`src/rtl/mac_share_arb.sv`:
```
// mac_share_arb: N requesters share one registered multiply-accumulate
// (res_data = a*b + c) through a two-stage pipeline: operand register (s1)
// then result register (s2). Each result is tagged with the issuing index.
// Build option: define MAC_FIXED_PRIO_EN for fixed lowest-index-wins
// arbitration; the default build uses a round-robin arbiter.
module mac_share_arb #(
  parameter int N        = 4,
  parameter int SIZE     = 8,
  parameter int SIZE_OUT = 2*SIZE
) (
  input  logic                   clk,
  input  logic                   rst,
  input  logic [N-1:0]           req_valid,
  output logic [N-1:0]           req_ready,
  input  logic [N*SIZE-1:0]      req_a,
  input  logic [N*SIZE-1:0]      req_b,
  input  logic [N*SIZE-1:0]      req_c,
  output logic                   res_valid,
  input  logic                   res_ready,
  output logic [SIZE_OUT-1:0]    res_data,
  output logic [$clog2(N)-1:0]   res_id
);
  localparam int IDW = $clog2(N);

  logic            adv1;
  logic            adv2;
  logic            found;
  logic            xfer;
  logic [IDW-1:0]  grant;
  logic [IDW-1:0]  cand;

  logic            s1_v;
  logic [SIZE-1:0] s1_a;
  logic [SIZE-1:0] s1_b;
  logic [SIZE-1:0] s1_c;
  logic [IDW-1:0]  s1_id;

`ifndef MAC_FIXED_PRIO_EN
  logic [IDW-1:0]  last_grant;
`endif

  // Stage enables: a stage may load when it is empty or its contents move on.
  assign adv2 = !res_valid || res_ready;
  assign adv1 = !s1_v || adv2;

  // Arbiter: pick the first requesting index in priority order.
  always_comb begin
    found = 1'b0;
    grant = '0;
    cand  = '0;
`ifdef MAC_FIXED_PRIO_EN
    for (int unsigned k = 0; k < N; k++) begin
      cand = IDW'(k);
      if (!found && req_valid[cand]) begin
        found = 1'b1;
        grant = cand;
      end
    end
`else
    for (int unsigned k = 1; k <= N; k++) begin
      cand = IDW'((32'(last_grant) + k) % N);
      if (!found && req_valid[cand]) begin
        found = 1'b1;
        grant = cand;
      end
    end
`endif
  end

  assign xfer = !rst && found && adv1;

  // Ready is one-hot on the granted requester, only when s1 can accept.
  always_comb begin
    req_ready = '0;
    if (xfer) req_ready[grant] = 1'b1;
  end

  // Pipeline registers and arbitration pointer.
  always_ff @(posedge clk) begin
    if (rst) begin
      s1_v      <= 1'b0;
      res_valid <= 1'b0;
      res_data  <= '0;
      res_id    <= '0;
`ifndef MAC_FIXED_PRIO_EN
      last_grant <= IDW'(N-1);
`endif
    end else begin
      if (adv1) begin
        s1_v <= found;
        if (found) begin
          s1_a  <= req_a[grant*SIZE +: SIZE];
          s1_b  <= req_b[grant*SIZE +: SIZE];
          s1_c  <= req_c[grant*SIZE +: SIZE];
          s1_id <= grant;
`ifndef MAC_FIXED_PRIO_EN
          last_grant <= grant;
`endif
        end
      end
      if (adv2) begin
        res_valid <= s1_v;
        res_data  <= SIZE_OUT'(s1_a) * SIZE_OUT'(s1_b) + SIZE_OUT'(s1_c);
        res_id    <= s1_id;
      end
    end
  end
endmodule

```
`config.mk`:
```
export PLATFORM = asap7
export DESIGN_NAME = mac_share_arb
export DESIGN_NICKNAME = d
export VERILOG_FILES = /design/src/rtl/mac_share_arb.sv
export SDC_FILE = /design/constraint.sdc
export NUM_CORES = 1
export LEC_CHECK = 0
export BUFFER_PORTS_ARGS = -buffer_cell BUFx2_ASAP7_75t_R
export CAP_MARGIN = 15
export CORE_ASPECT_RATIO = 0.6
export CORE_MARGIN = 1
export CORE_UTILIZATION = 25
export CORNER = WC
export CTS_BUF_LIST = BUFx8_ASAP7_75t_R
export DETAILED_ROUTE_END_ITERATION = 6
export PLACE_DENSITY = 0.51
export SLEW_MARGIN = 20
export SYNTH_ARGS = -nofsm -noshare
export SYNTH_HDL_FRONTEND = slang
export SYNTH_SLANG_ARGS = --single-unit
```
`constraint.sdc`:
```
# times in ps, capacitances in fF
create_clock -name clk -period 1270 [get_ports clk]
set_input_delay 127 -clock clk [delete_from_list [all_inputs] [get_ports clk]]
set_output_delay 127 -clock clk [all_outputs]
set_load 5 [all_outputs]
```
# --- After elaboration in Yosys (flattened, before gate mapping) ---
# Cells that the tools add are included.
op_classes:
  add_sub_neg: 5
  multipliers: 1
  n_lt_le_gt_ge: 6
  shifts: 3
  mux: 19
  n_bitwise: 1
  reduce_logical: 16
op_table:
  columns: ["cell", "count"]
  rows:
  - ["32-bit by 6-bit indexed part select with 8-bit output", 3]
  - ["16-bit by 8-bit adder with 16-bit output", 1]
  - ["8-bit by 8-bit multiplier with 16-bit output", 1]
  - ["2-bit by 3-bit < comparator with 1-bit output (second input constant)", 5]
  - ["1-bit 2-to-1 mux", 9]
  - ["1-bit binary-select mux with 2-bit select", 4]
  - ["2-bit 2-to-1 mux", 4]
  - ["1-bit logical AND", 6]
  - ["1-bit zero test", 6]
  - ["2-bit by 1-bit adder with 2-bit output (second input constant)", 2]
  - ["2-bit adder (second input constant)", 2]
  - ["4-bit 2-to-1 mux", 1]
  - ["3-bit AND reduction", 1]
  - ["1-bit demux with 2-bit select", 1]
  - ["2-bit by 1-bit >= comparator with 1-bit output (second input constant)", 1]
  - ["1-bit logical OR", 2]
  - ["2-bit AND reduction", 1]
  - ["1-bit inverter", 1]
word_totals:
  ff_bits: 48
  input_bits: 103
  out_inout_bits: 23
  word_cells: 60

# --- Depth between registers and ports, before layout ---
# Gate-level depths: netlist (run 1).
logic_depth:
  word_depth: 18
  depth_mapped: 18
  ltp_nobuf: 17

# --- Worst setup path after synthesis (run 1) ---
# Ideal clock, no wire load.
synth_timing:
  path_type: "register -> register"
  start: "register s1_a[1]"
  end: "register res_data[13]"
  setup_ps: 28.3
  arrival_time_ps: 993.1
  t_required_ps: 1241.7
  setup_slack_ps: 248.6
  path_stages_with_launch: 19
  n_path_buf: 2
  synth_period_minus_slack_ps: 1021.4
  path_cell_list: "DFFHQNx1 BUFx2 OR2x2 BUFx2 FAx1 FAx1 XOR2x2 FAx1 INVx1 FAx1 INVx1 FAx1 MAJx2 AO221x1 AO32x2 AO211x2 AND4x2 XNOR2x1 OA21x2"
synth_via:
  elab_chain_cells: 2
synth_lines:
  columns: ["item", "line", "rtl"]
  rows:
  - ["from (decl)", "33", "logic [SIZE-1:0] s1_a;"]
  - ["from (signal assigned)", "92", "s1_a <= req_a[grant*SIZE +: SIZE];"]
  - ["8-bit by 8-bit multiplier with 16-bit output", "103", "res_data <= SIZE_OUT'(s1_a) * SIZE_OUT'(s1_b) + SIZE_OUT'(s1_c);"]
  - ["16-bit by 8-bit adder with 16-bit output", "103", null]
  - ["to (signal assigned)", "103", null]
  - ["to (decl)", "20", "output logic [SIZE_OUT-1:0] res_data,"]
# Every way passes these cells.
# A chain may end at the register's enable or synchronous reset.

# --- Worst setup path after layout (run 1) ---
layout_timing:
  start: "register s1_a[5]"
  end: "register res_data[13]"
# The elaborated chain is that of the path after synthesis.

==> results of run 1 <==
==> cells in the mapped netlist, types with 10 or more instances <==
master and n:
AND2x2 24, AO21x1 27, AO222x2 10, BUFx2 48, DFFHQNx1 48, FAx1 42
INVx1 109, MAJx2 10, NAND2x1 56, NOR2x1 56, OA211x2 41, OA21x2 25
OAI21x1 15, OR2x2 32, OR3x1 26, XNOR2x2 29, XOR2x2 11
==> final cells by class <==
class                      instances  area, um2
multi-input combinational        438       51.4
tap                               98       2.86
clock buffer                       6       1.05
sequential                        48       14.0
fill                            1438        210
inverter                         109       4.77
clock inverter                     2      0.175
timing repair buffer             142       10.4
==> worst max path at each step <==
stage                                 start                         to  slack, ps  cells after the start
after floorplan           s1_a[1]$_DFFE_PP_  res_data[13]$_SDFFE_PP0P_        249                     18
after global placement    s1_b[5]$_DFFE_PP_  res_data[15]$_SDFFE_PP0P_        188                     15
after detailed placement  s1_b[5]$_DFFE_PP_  res_data[15]$_SDFFE_PP0P_        181                     15
after CTS                 s1_b[5]$_DFFE_PP_  res_data[13]$_SDFFE_PP0P_        184                     15
after global routing      s1_b[5]$_DFFE_PP_  res_data[15]$_SDFFE_PP0P_        125                     15
final                     s1_a[5]$_DFFE_PP_  res_data[13]$_SDFFE_PP0P_        186                     15
==> state kept, by name, indices dropped and copies added (netlist names) <==
name / count
res_valid: 1
s1_c: 8
s1_b: 8
res_id: 2
s1_id: 2
s1_v: 1
res_data: 16
last_grant: 2
s1_a: 8
==> worst max-delay path: stages, from the launching register on <==
cell and delay (ps):
DFFHQNx1 143, NOR2x1 49, FAx1 67, INVx1 28, FAx1 62, INVx1 30
FAx1 123, INVx1 31, FAx1 200, OR3x1 68, OA211x2 54, AO32x2 68
OR3x1 49, AND4x2 37, XNOR2x1 32, OA21x2 36
==> layer usage <==
layer  vias up  GRT usage (%)
M7           -              0
M5           0           1.16
M4          92           2.46
M2        2979           14.9
M6           0              0
M3         239           9.92
M1        2166              -
==> metrics by stage <==
stage               worst slack (ps)  cells  hold slack, ps  util [%]
finish                           186    843            89.7      28.8
global placement                 188    833            90.9      28.3
floorplan                        249    652            85.6         -
detailed placement               181    835            91.6      28.3
global route                     125    843            95.9      28.8
CTS                              184    843            92.0      28.8
==> cell families after synthesis <==
kind of cell / after synthesis / synth area share (%)
xor gates and xnor gates: 44 / 9.54
buffers and inverters: 166 / 12.3
and+or+nand+nor: 206 / 24.4
AOI/OAI and AO/OA: 136 / 21.7
DFF: 48 / 18.8
adders and majority gates: 52 / 13.3
==> impl_metrics.tcl, run 1 <==
set metrics [dict create \
    hpwl_um 1470 \
    cp_max_fo 9 \
    wl_m3_um 734 \
    synthArstFlopShare_pct 0 \
    io-pin-count 126 \
    cp-start-kind "flip-flop" \
    rows 49 \
    ctsHoldBuffers 0 \
    final_net_count 889 \
    cap_violations 0 \
    place_area_um2 83.4 \
    diodes 0 \
    final_area_um2 84.6 \
    chipHeight_um 15.4 \
    syn-num-nets 797 \
    crit_required_ps 1340 \
    fin_crit_ps 1084 \
    status "completed" \
    slew-limit-headroom_pct 32.4 \
    worst_pin_slew_ps 216 \
    dieWidth_um 24.3 \
    grt_pass1_vias 5427 \
    syn_inst 652 \
    r2r_cells 15 \
    cts_tree "built" \
    highest_layer "M5" \
    cts_setup_buffers 0 \
    hold_depth 1 \
    antenna_left 0 \
    critPathKind "reg2reg" \
    fin_setup_tns_ps 0 \
    finClkSkew_ps 4.43 \
    final_common_cell "BUFx2" \
    arrival_ps 1154 \
    coreArea_um2 294 \
    m2_length_um 802 \
    hold_end "s1_c[3]$_DFFE_PP_" \
    synth_area_um2 74.6 \
    die-area_um2 374 \
    cts.repair.resized 0 \
    initial_utilization_pct 25.3 \
    fin_crit_sh_pct 85.4 \
    grt_use_total_pct 5.82 \
    synth_ff_type "DFFHQNx1" \
    drt-total-wl_um 1760 \
    wl_m4_um 140 \
    drv_slew 0 \
    io_buffer_count 125 \
    gp_congestion 0.551 \
    drt_iter0_markers 122 \
    worstReg2RegStart "s1_a[5]$_DFFE_PP_" \
    drive_above_1_share_pct 45.8 \
    worstSkewPairLatency_ps 73 \
    htree_levels 2 \
    rsz0062_at_grt "false" \
    grt_start_max_net_pins 66 \
    cts_buffer_depth 2 \
    cts.clk_slew.worst_paths_ps 28 \
    grt-ovfl-total 0 \
    layout_common_cells "BUFx2, INVx1, NOR2x1, NAND2x1, DFFHQNx1" \
    yosys_warnings 1 \
    r2r_slack_ps 186 \
    wl_per_cell_um 2.09 \
    yosys.area.top_type "DFFHQNx1" \
    first_pass_iters 3 \
    grt_pass1_wl_um 2750 \
    drc 0 \
    endpoint_kind "flip-flop" \
    reg2reg_to "res_data[13]$_SDFFE_PP0P_" \
    fmaxAchievable_mhz 922 \
    final-hold-violation-count 0 \
    synthDistinctLibCells 36 \
    setup_viol 0 \
    hold_class "reg2reg" \
    cts_inserted_buffers 5 \
    areaGrowthSynthToFinish_pct 13.5 \
    synth.area.top_cells "DFFHQNx1, FAx1, NAND2x1" \
    numClockSinks 48 \
    cts_root_buf "BUFx8" \
    via_per_inst 6.50 \
    synth_top_area_share_pct 18.8 \
    syn_avg_cell_area_um2 0.114 \
    vias 5476 \
    ys_seq_area_share_pct 18.8 \
    min_from "s1_c[3]$_DFFE_PP_" \
    ys_seq_elements 48 \
]
Power of run 1 is not shown: default switching activity piles up to over one toggle a cycle in this logic, so the estimate is an artifact.
==> inputs of run 2 (changes only) <==
- CORE_UTILIZATION: 25 -> 30
- CTS_CLUSTER_SIZE: not set -> 16
- PLACE_DENSITY: 0.51 -> 0.59
==> impl_metrics.tcl, run 2 (synthesized netlist as in run 1, its figures left out) <==
set metrics [dict create \
    final_common_cell "BUFx2" \
    fmaxAchievable_mhz 900 \
    fin_setup_tns_ps 0 \
    worst_pin_slew_ps 222 \
    htree_levels 2 \
    worstSkewPairLatency_ps 71 \
    hold_class "reg2reg" \
    grt_use_total_pct 6.19 \
    endpoint "res_data[13]$_SDFFE_PP0P_" \
    gp_congestion 0.557 \
    slew-limit-headroom_pct 30.7 \
    vias 5501 \
    largest_register_ffs 16 \
    hold_ws_ps 89.8 \
    drc 0 \
    cap_violations 0 \
    fin_crit_ps 1111 \
    io_buffer_count 125 \
    drive_above_1_share_pct 45.4 \
    finClkSkew_ps 3.14 \
    final-hold-violation-count 0 \
    cts_tree "built" \
    areaGrowthSynthToFinish_pct 12.5 \
    rsz0062_at_grt "false" \
    slowest_stage "FAx1" \
    endpoint_kind "flip-flop" \
    drt_iter0_markers 165 \
    grt-ovfl-total 0 \
    path_depth 15 \
    cts_inserted_buffers 5 \
    fin_util_pct 34.8 \
    initial_utilization_pct 30.9 \
    reg2reg_to "res_data[13]$_SDFFE_PP0P_" \
    rows 44 \
    cp_slowest_stage_delay_ps 200 \
    path_buf_inv 3 \
    final_net_count 884 \
    setup_viol 0 \
    drt-total-wl_um 1620 \
    arrival_ps 1179 \
    cp_cell_sequence "NOR2x1 -> FAx1 -> INVx1 -> FAx1 -> INVx1 -> FAx1 -> INVx1 -> FAx1 -> OR3x1 -> OA211x2 -> AO32x2 -> OR3x1 -> AND4x2 -> XNOR2x1 -> OA21x2" \
    wl_per_cell_um 1.96 \
    io-pin-count 126 \
    cts_buffer_depth 2 \
    drv_slew 0 \
    hold_depth 1 \
    cp_max_fo 11 \
    crit_family "adder cells" \
    antenna_left 0 \
    cts.repair.resized 0 \
    crit_required_ps 1338 \
    ctsHoldBuffers 0 \
    die-area_um2 318 \
    cts.clk_slew.worst_paths_ps 26 \
    chipHeight_um 14.2 \
    worstReg2RegStart "s1_b[7]$_DFFE_PP_" \
    layout_common_cells "BUFx2, INVx1, NOR2x1, NAND2x1, DFFHQNx1" \
    r2r_cells 15 \
    cts_root_buf "BUFx8" \
    cp-start-kind "flip-flop" \
    coreArea_um2 241 \
    numClockSinks 48 \
    via_per_inst 6.64 \
    first_pass_iters 4 \
    final_area_um2 83.9 \
    grt_start_max_net_pins 48 \
    critPathKind "reg2reg" \
    regMostFlops "res_data" \
    cts_setup_buffers 0 \
    place_area_um2 82.7 \
    diodes 0 \
    fin_crit_sh_pct 87.5 \
    grt_pass1_wl_um 2530 \
    grt_pass1_vias 5129 \
    r2r_slack_ps 159 \
    dieWidth_um 22.4 \
    status "completed" \
    hpwl_um 1360 \
    worstSetupStartpoint "s1_b[7]$_DFFE_PP_" \
    crit_path_frequent_cell "FAx1" \
]
## run 2: changes by cell type in the layout (fill, tap and decap cells not counted), sizes merged
| cell | before | now |
|---|---|---|
| BUF | 148 | 143 |
## run 2: cell type report
class | instances | area, um2
Clock buffer | 6 | 1.05
Multi-Input combinational cell | 438 | 51.4
Timing Repair Buffer | 137 | 10.0
Sequential cell | 48 | 14.0
Inverter | 109 | 4.77
Clock inverter | 2 | 0.117
Fill cell | 1193 | 157
Tap cell | 88 | 2.57
## run 2: layer usage
layer  vias to the layer above  wire [um]  GRT usage [%]
M1                        2157          -              -
M2                        2955        732           15.8
M3                         300        646           10.1
M4                          89        165           3.11
M5                           0         78           1.33
M6                           0          0              0
M7                           -          0              0
## run 2: worst min-delay path by stage
stage / to / startpoint
after CTS: s1_c[3]$_DFFE_PP_ / s1_c[3]$_DFFE_PP_
final: s1_c[3]$_DFFE_PP_ / s1_c[3]$_DFFE_PP_
after global routing: last_grant[0]$_SDFFE_PP1P_ / rst
after global placement: s1_c[3]$_DFFE_PP_ / s1_c[3]$_DFFE_PP_
after floorplan: s1_c[3]$_DFFE_PP_ / s1_c[3]$_DFFE_PP_
after detailed placement: s1_c[3]$_DFFE_PP_ / s1_c[3]$_DFFE_PP_
## run 2: stage by stage
stage	std cells	setup WS, ps
floorplan	652	249
global placement	818	174
detailed placement	820	156
CTS	828	155
global route	828	99.7
finish	828	159
Power of run 2 is left out for the same reason.
==> inputs of run 3 (changes only) <==
- CORE_ASPECT_RATIO: 0.6 -> 1.2
==> impl_metrics.tcl, run 3 (synthesized netlist as in run 1, its figures left out) <==
set metrics [dict create \
    worstReg2RegStart "s1_b[7]$_DFFE_PP_" \
    cp-start-kind "flip-flop" \
    cts_tree "built" \
    cp_cell_sequence "NOR2x1 -> FAx1 -> INVx1 -> FAx1 -> INVx1 -> FAx1 -> INVx1 -> FAx1 -> OR3x1 -> OA211x2 -> AO32x2 -> OR3x1 -> AND4x2 -> XNOR2x1 -> OA21x2" \
    setup_viol 0 \
    layout_common_cells "BUFx2, INVx1, NOR2x1, NAND2x1, DFFHQNx1" \
    diodes 0 \
    drt_iter0_markers 101 \
    drc 0 \
    final_common_cell "BUFx2" \
    critPathKind "reg2reg" \
    crit_path_frequent_cell "FAx1" \
    arrival_ps 1169 \
    cts_root_buf "BUFx8" \
    antenna_left 0 \
    multi_input_area_um2 51.4 \
    die-area_um2 316 \
    r2r_cells 15 \
    cts.clk_slew.worst_paths_ps 29 \
    hpwl_um 1310 \
    cts.repair.resized 0 \
    io-pin-count 126 \
    endpoint_kind "flip-flop" \
    io_buffer_count 125 \
    cts_buffer_depth 2 \
    htree_levels 2 \
    n_fill_cell 1224 \
    largest_register_ffs 16 \
    gp_congestion 0.561 \
    hold_end "s1_c[3]$_DFFE_PP_" \
    via_per_inst 6.01 \
    chipHeight_um 19.3 \
    regMostFlops "res_data" \
    ctsHoldBuffers 0 \
    finClkSkew_ps 4.53 \
    drt-total-wl_um 1530 \
    fmaxAchievable_mhz 907 \
    grt_use_total_pct 6.02 \
    preCtsSetupSlack_ps 159 \
    rsz0062_at_grt "false" \
    rows 63 \
    crit_required_ps 1336 \
    drive_above_1_share_pct 45.3 \
    vias 5192 \
    hold_ws_ps 93.7 \
    seqCellArea_um2 14.0 \
    fin_crit_sh_pct 86.8 \
    worstSkewPairLatency_ps 71 \
    grt-ovfl-total 0 \
    slowest_stage "FAx1" \
    coreArea_um2 244 \
    wl_per_cell_um 1.77 \
    grt_pass1_wl_um 2460 \
    drv_slew 0 \
    cp_max_fo 11 \
    cts_inserted_buffers 5 \
    fin_setup_tns_ps 0 \
    slew-limit-headroom_pct 34.8 \
    final-hold-violation-count 0 \
    dieWidth_um 16.4 \
    cp_slowest_stage_delay_ps 200 \
    first_pass_iters 3 \
    min_from "s1_c[3]$_DFFE_PP_" \
    fin_ws_ps 168 \
    fin_crit_ps 1102 \
    areaGrowthSynthToFinish_pct 13.7 \
    grt_pass1_vias 5116 \
    grt_start_max_net_pins 49 \
    cap_violations 0 \
    worst_pin_slew_ps 209 \
    cts_setup_buffers 0 \
    r2r_slack_ps 168 \
    numClockSinks 48 \
    reg2reg_to "res_data[13]$_SDFFE_PP0P_" \
    status "completed" \
    hold_depth 1 \
    final_net_count 883 \
    hold_class "reg2reg" \
    initial_utilization_pct 30.5 \
]
run 3: changes by cell type in the layout (fill, tap and decap cells not counted):
| cell | change |
|---|---|
| BUFx2 | -1 |
| BUFx8 | -1 |
| INVx2 | -2 |
| INVx3 | +2 |
run 3: cell type report:
cell class	count	area share, %
tap	126	4.33
inverter	109	5.62
clock inverter	2	0.172
multi-input combinational	438	60.6
clock buffer	5	1.03
sequential	48	16.5
timing repair buffer	136	11.7
run 3: critical path, delay by kind of cell (launching register included):
family / cells / cell delay, ps
AOI/OAI and AO/OA: 3 / 157
xor gates and xnor gates: 1 / 32
adders and majority gates: 4 / 454
buffers and inverters: 3 / 91
DFF: 1 / 153
and+or+nand+nor: 4 / 207
run 3: worst max path at each step:
stage / startpoint / to / slack (ps) / depth (start not counted)
after floorplan: s1_a[1]$_DFFE_PP_ / res_data[13]$_SDFFE_PP0P_ / 249 / 18
after global placement: s1_b[7]$_DFFE_PP_ / res_data[15]$_SDFFE_PP0P_ / 175 / 15
after detailed placement: s1_b[7]$_DFFE_PP_ / res_data[15]$_SDFFE_PP0P_ / 159 / 15
after CTS: s1_b[7]$_DFFE_PP_ / res_data[13]$_SDFFE_PP0P_ / 161 / 15
after global routing: s1_b[7]$_DFFE_PP_ / res_data[15]$_SDFFE_PP0P_ / 105 / 15
final: s1_b[7]$_DFFE_PP_ / res_data[13]$_SDFFE_PP0P_ / 168 / 15
run 3: metrics by stage:
stage / utilization [%] / cells / cell area, um2
floorplan: - / 652 / 74.6
global route: 34.7 / 864 / 84.8
CTS: 34.7 / 864 / 84.8
detailed placement: 34.3 / 857 / 83.8
finish: 34.7 / 864 / 84.8
global placement: 34.2 / 855 / 83.6
run 3: routing by layer:
layer | GRT usage [%] | wire [um]
M2 | 13.1 | 598
M5 | 1.37 | 40
M7 | 0 | 0
M4 | 2.78 | 155
M3 | 12.1 | 735
M6 | 0 | 0
Power of run 3 is left out for the same reason.
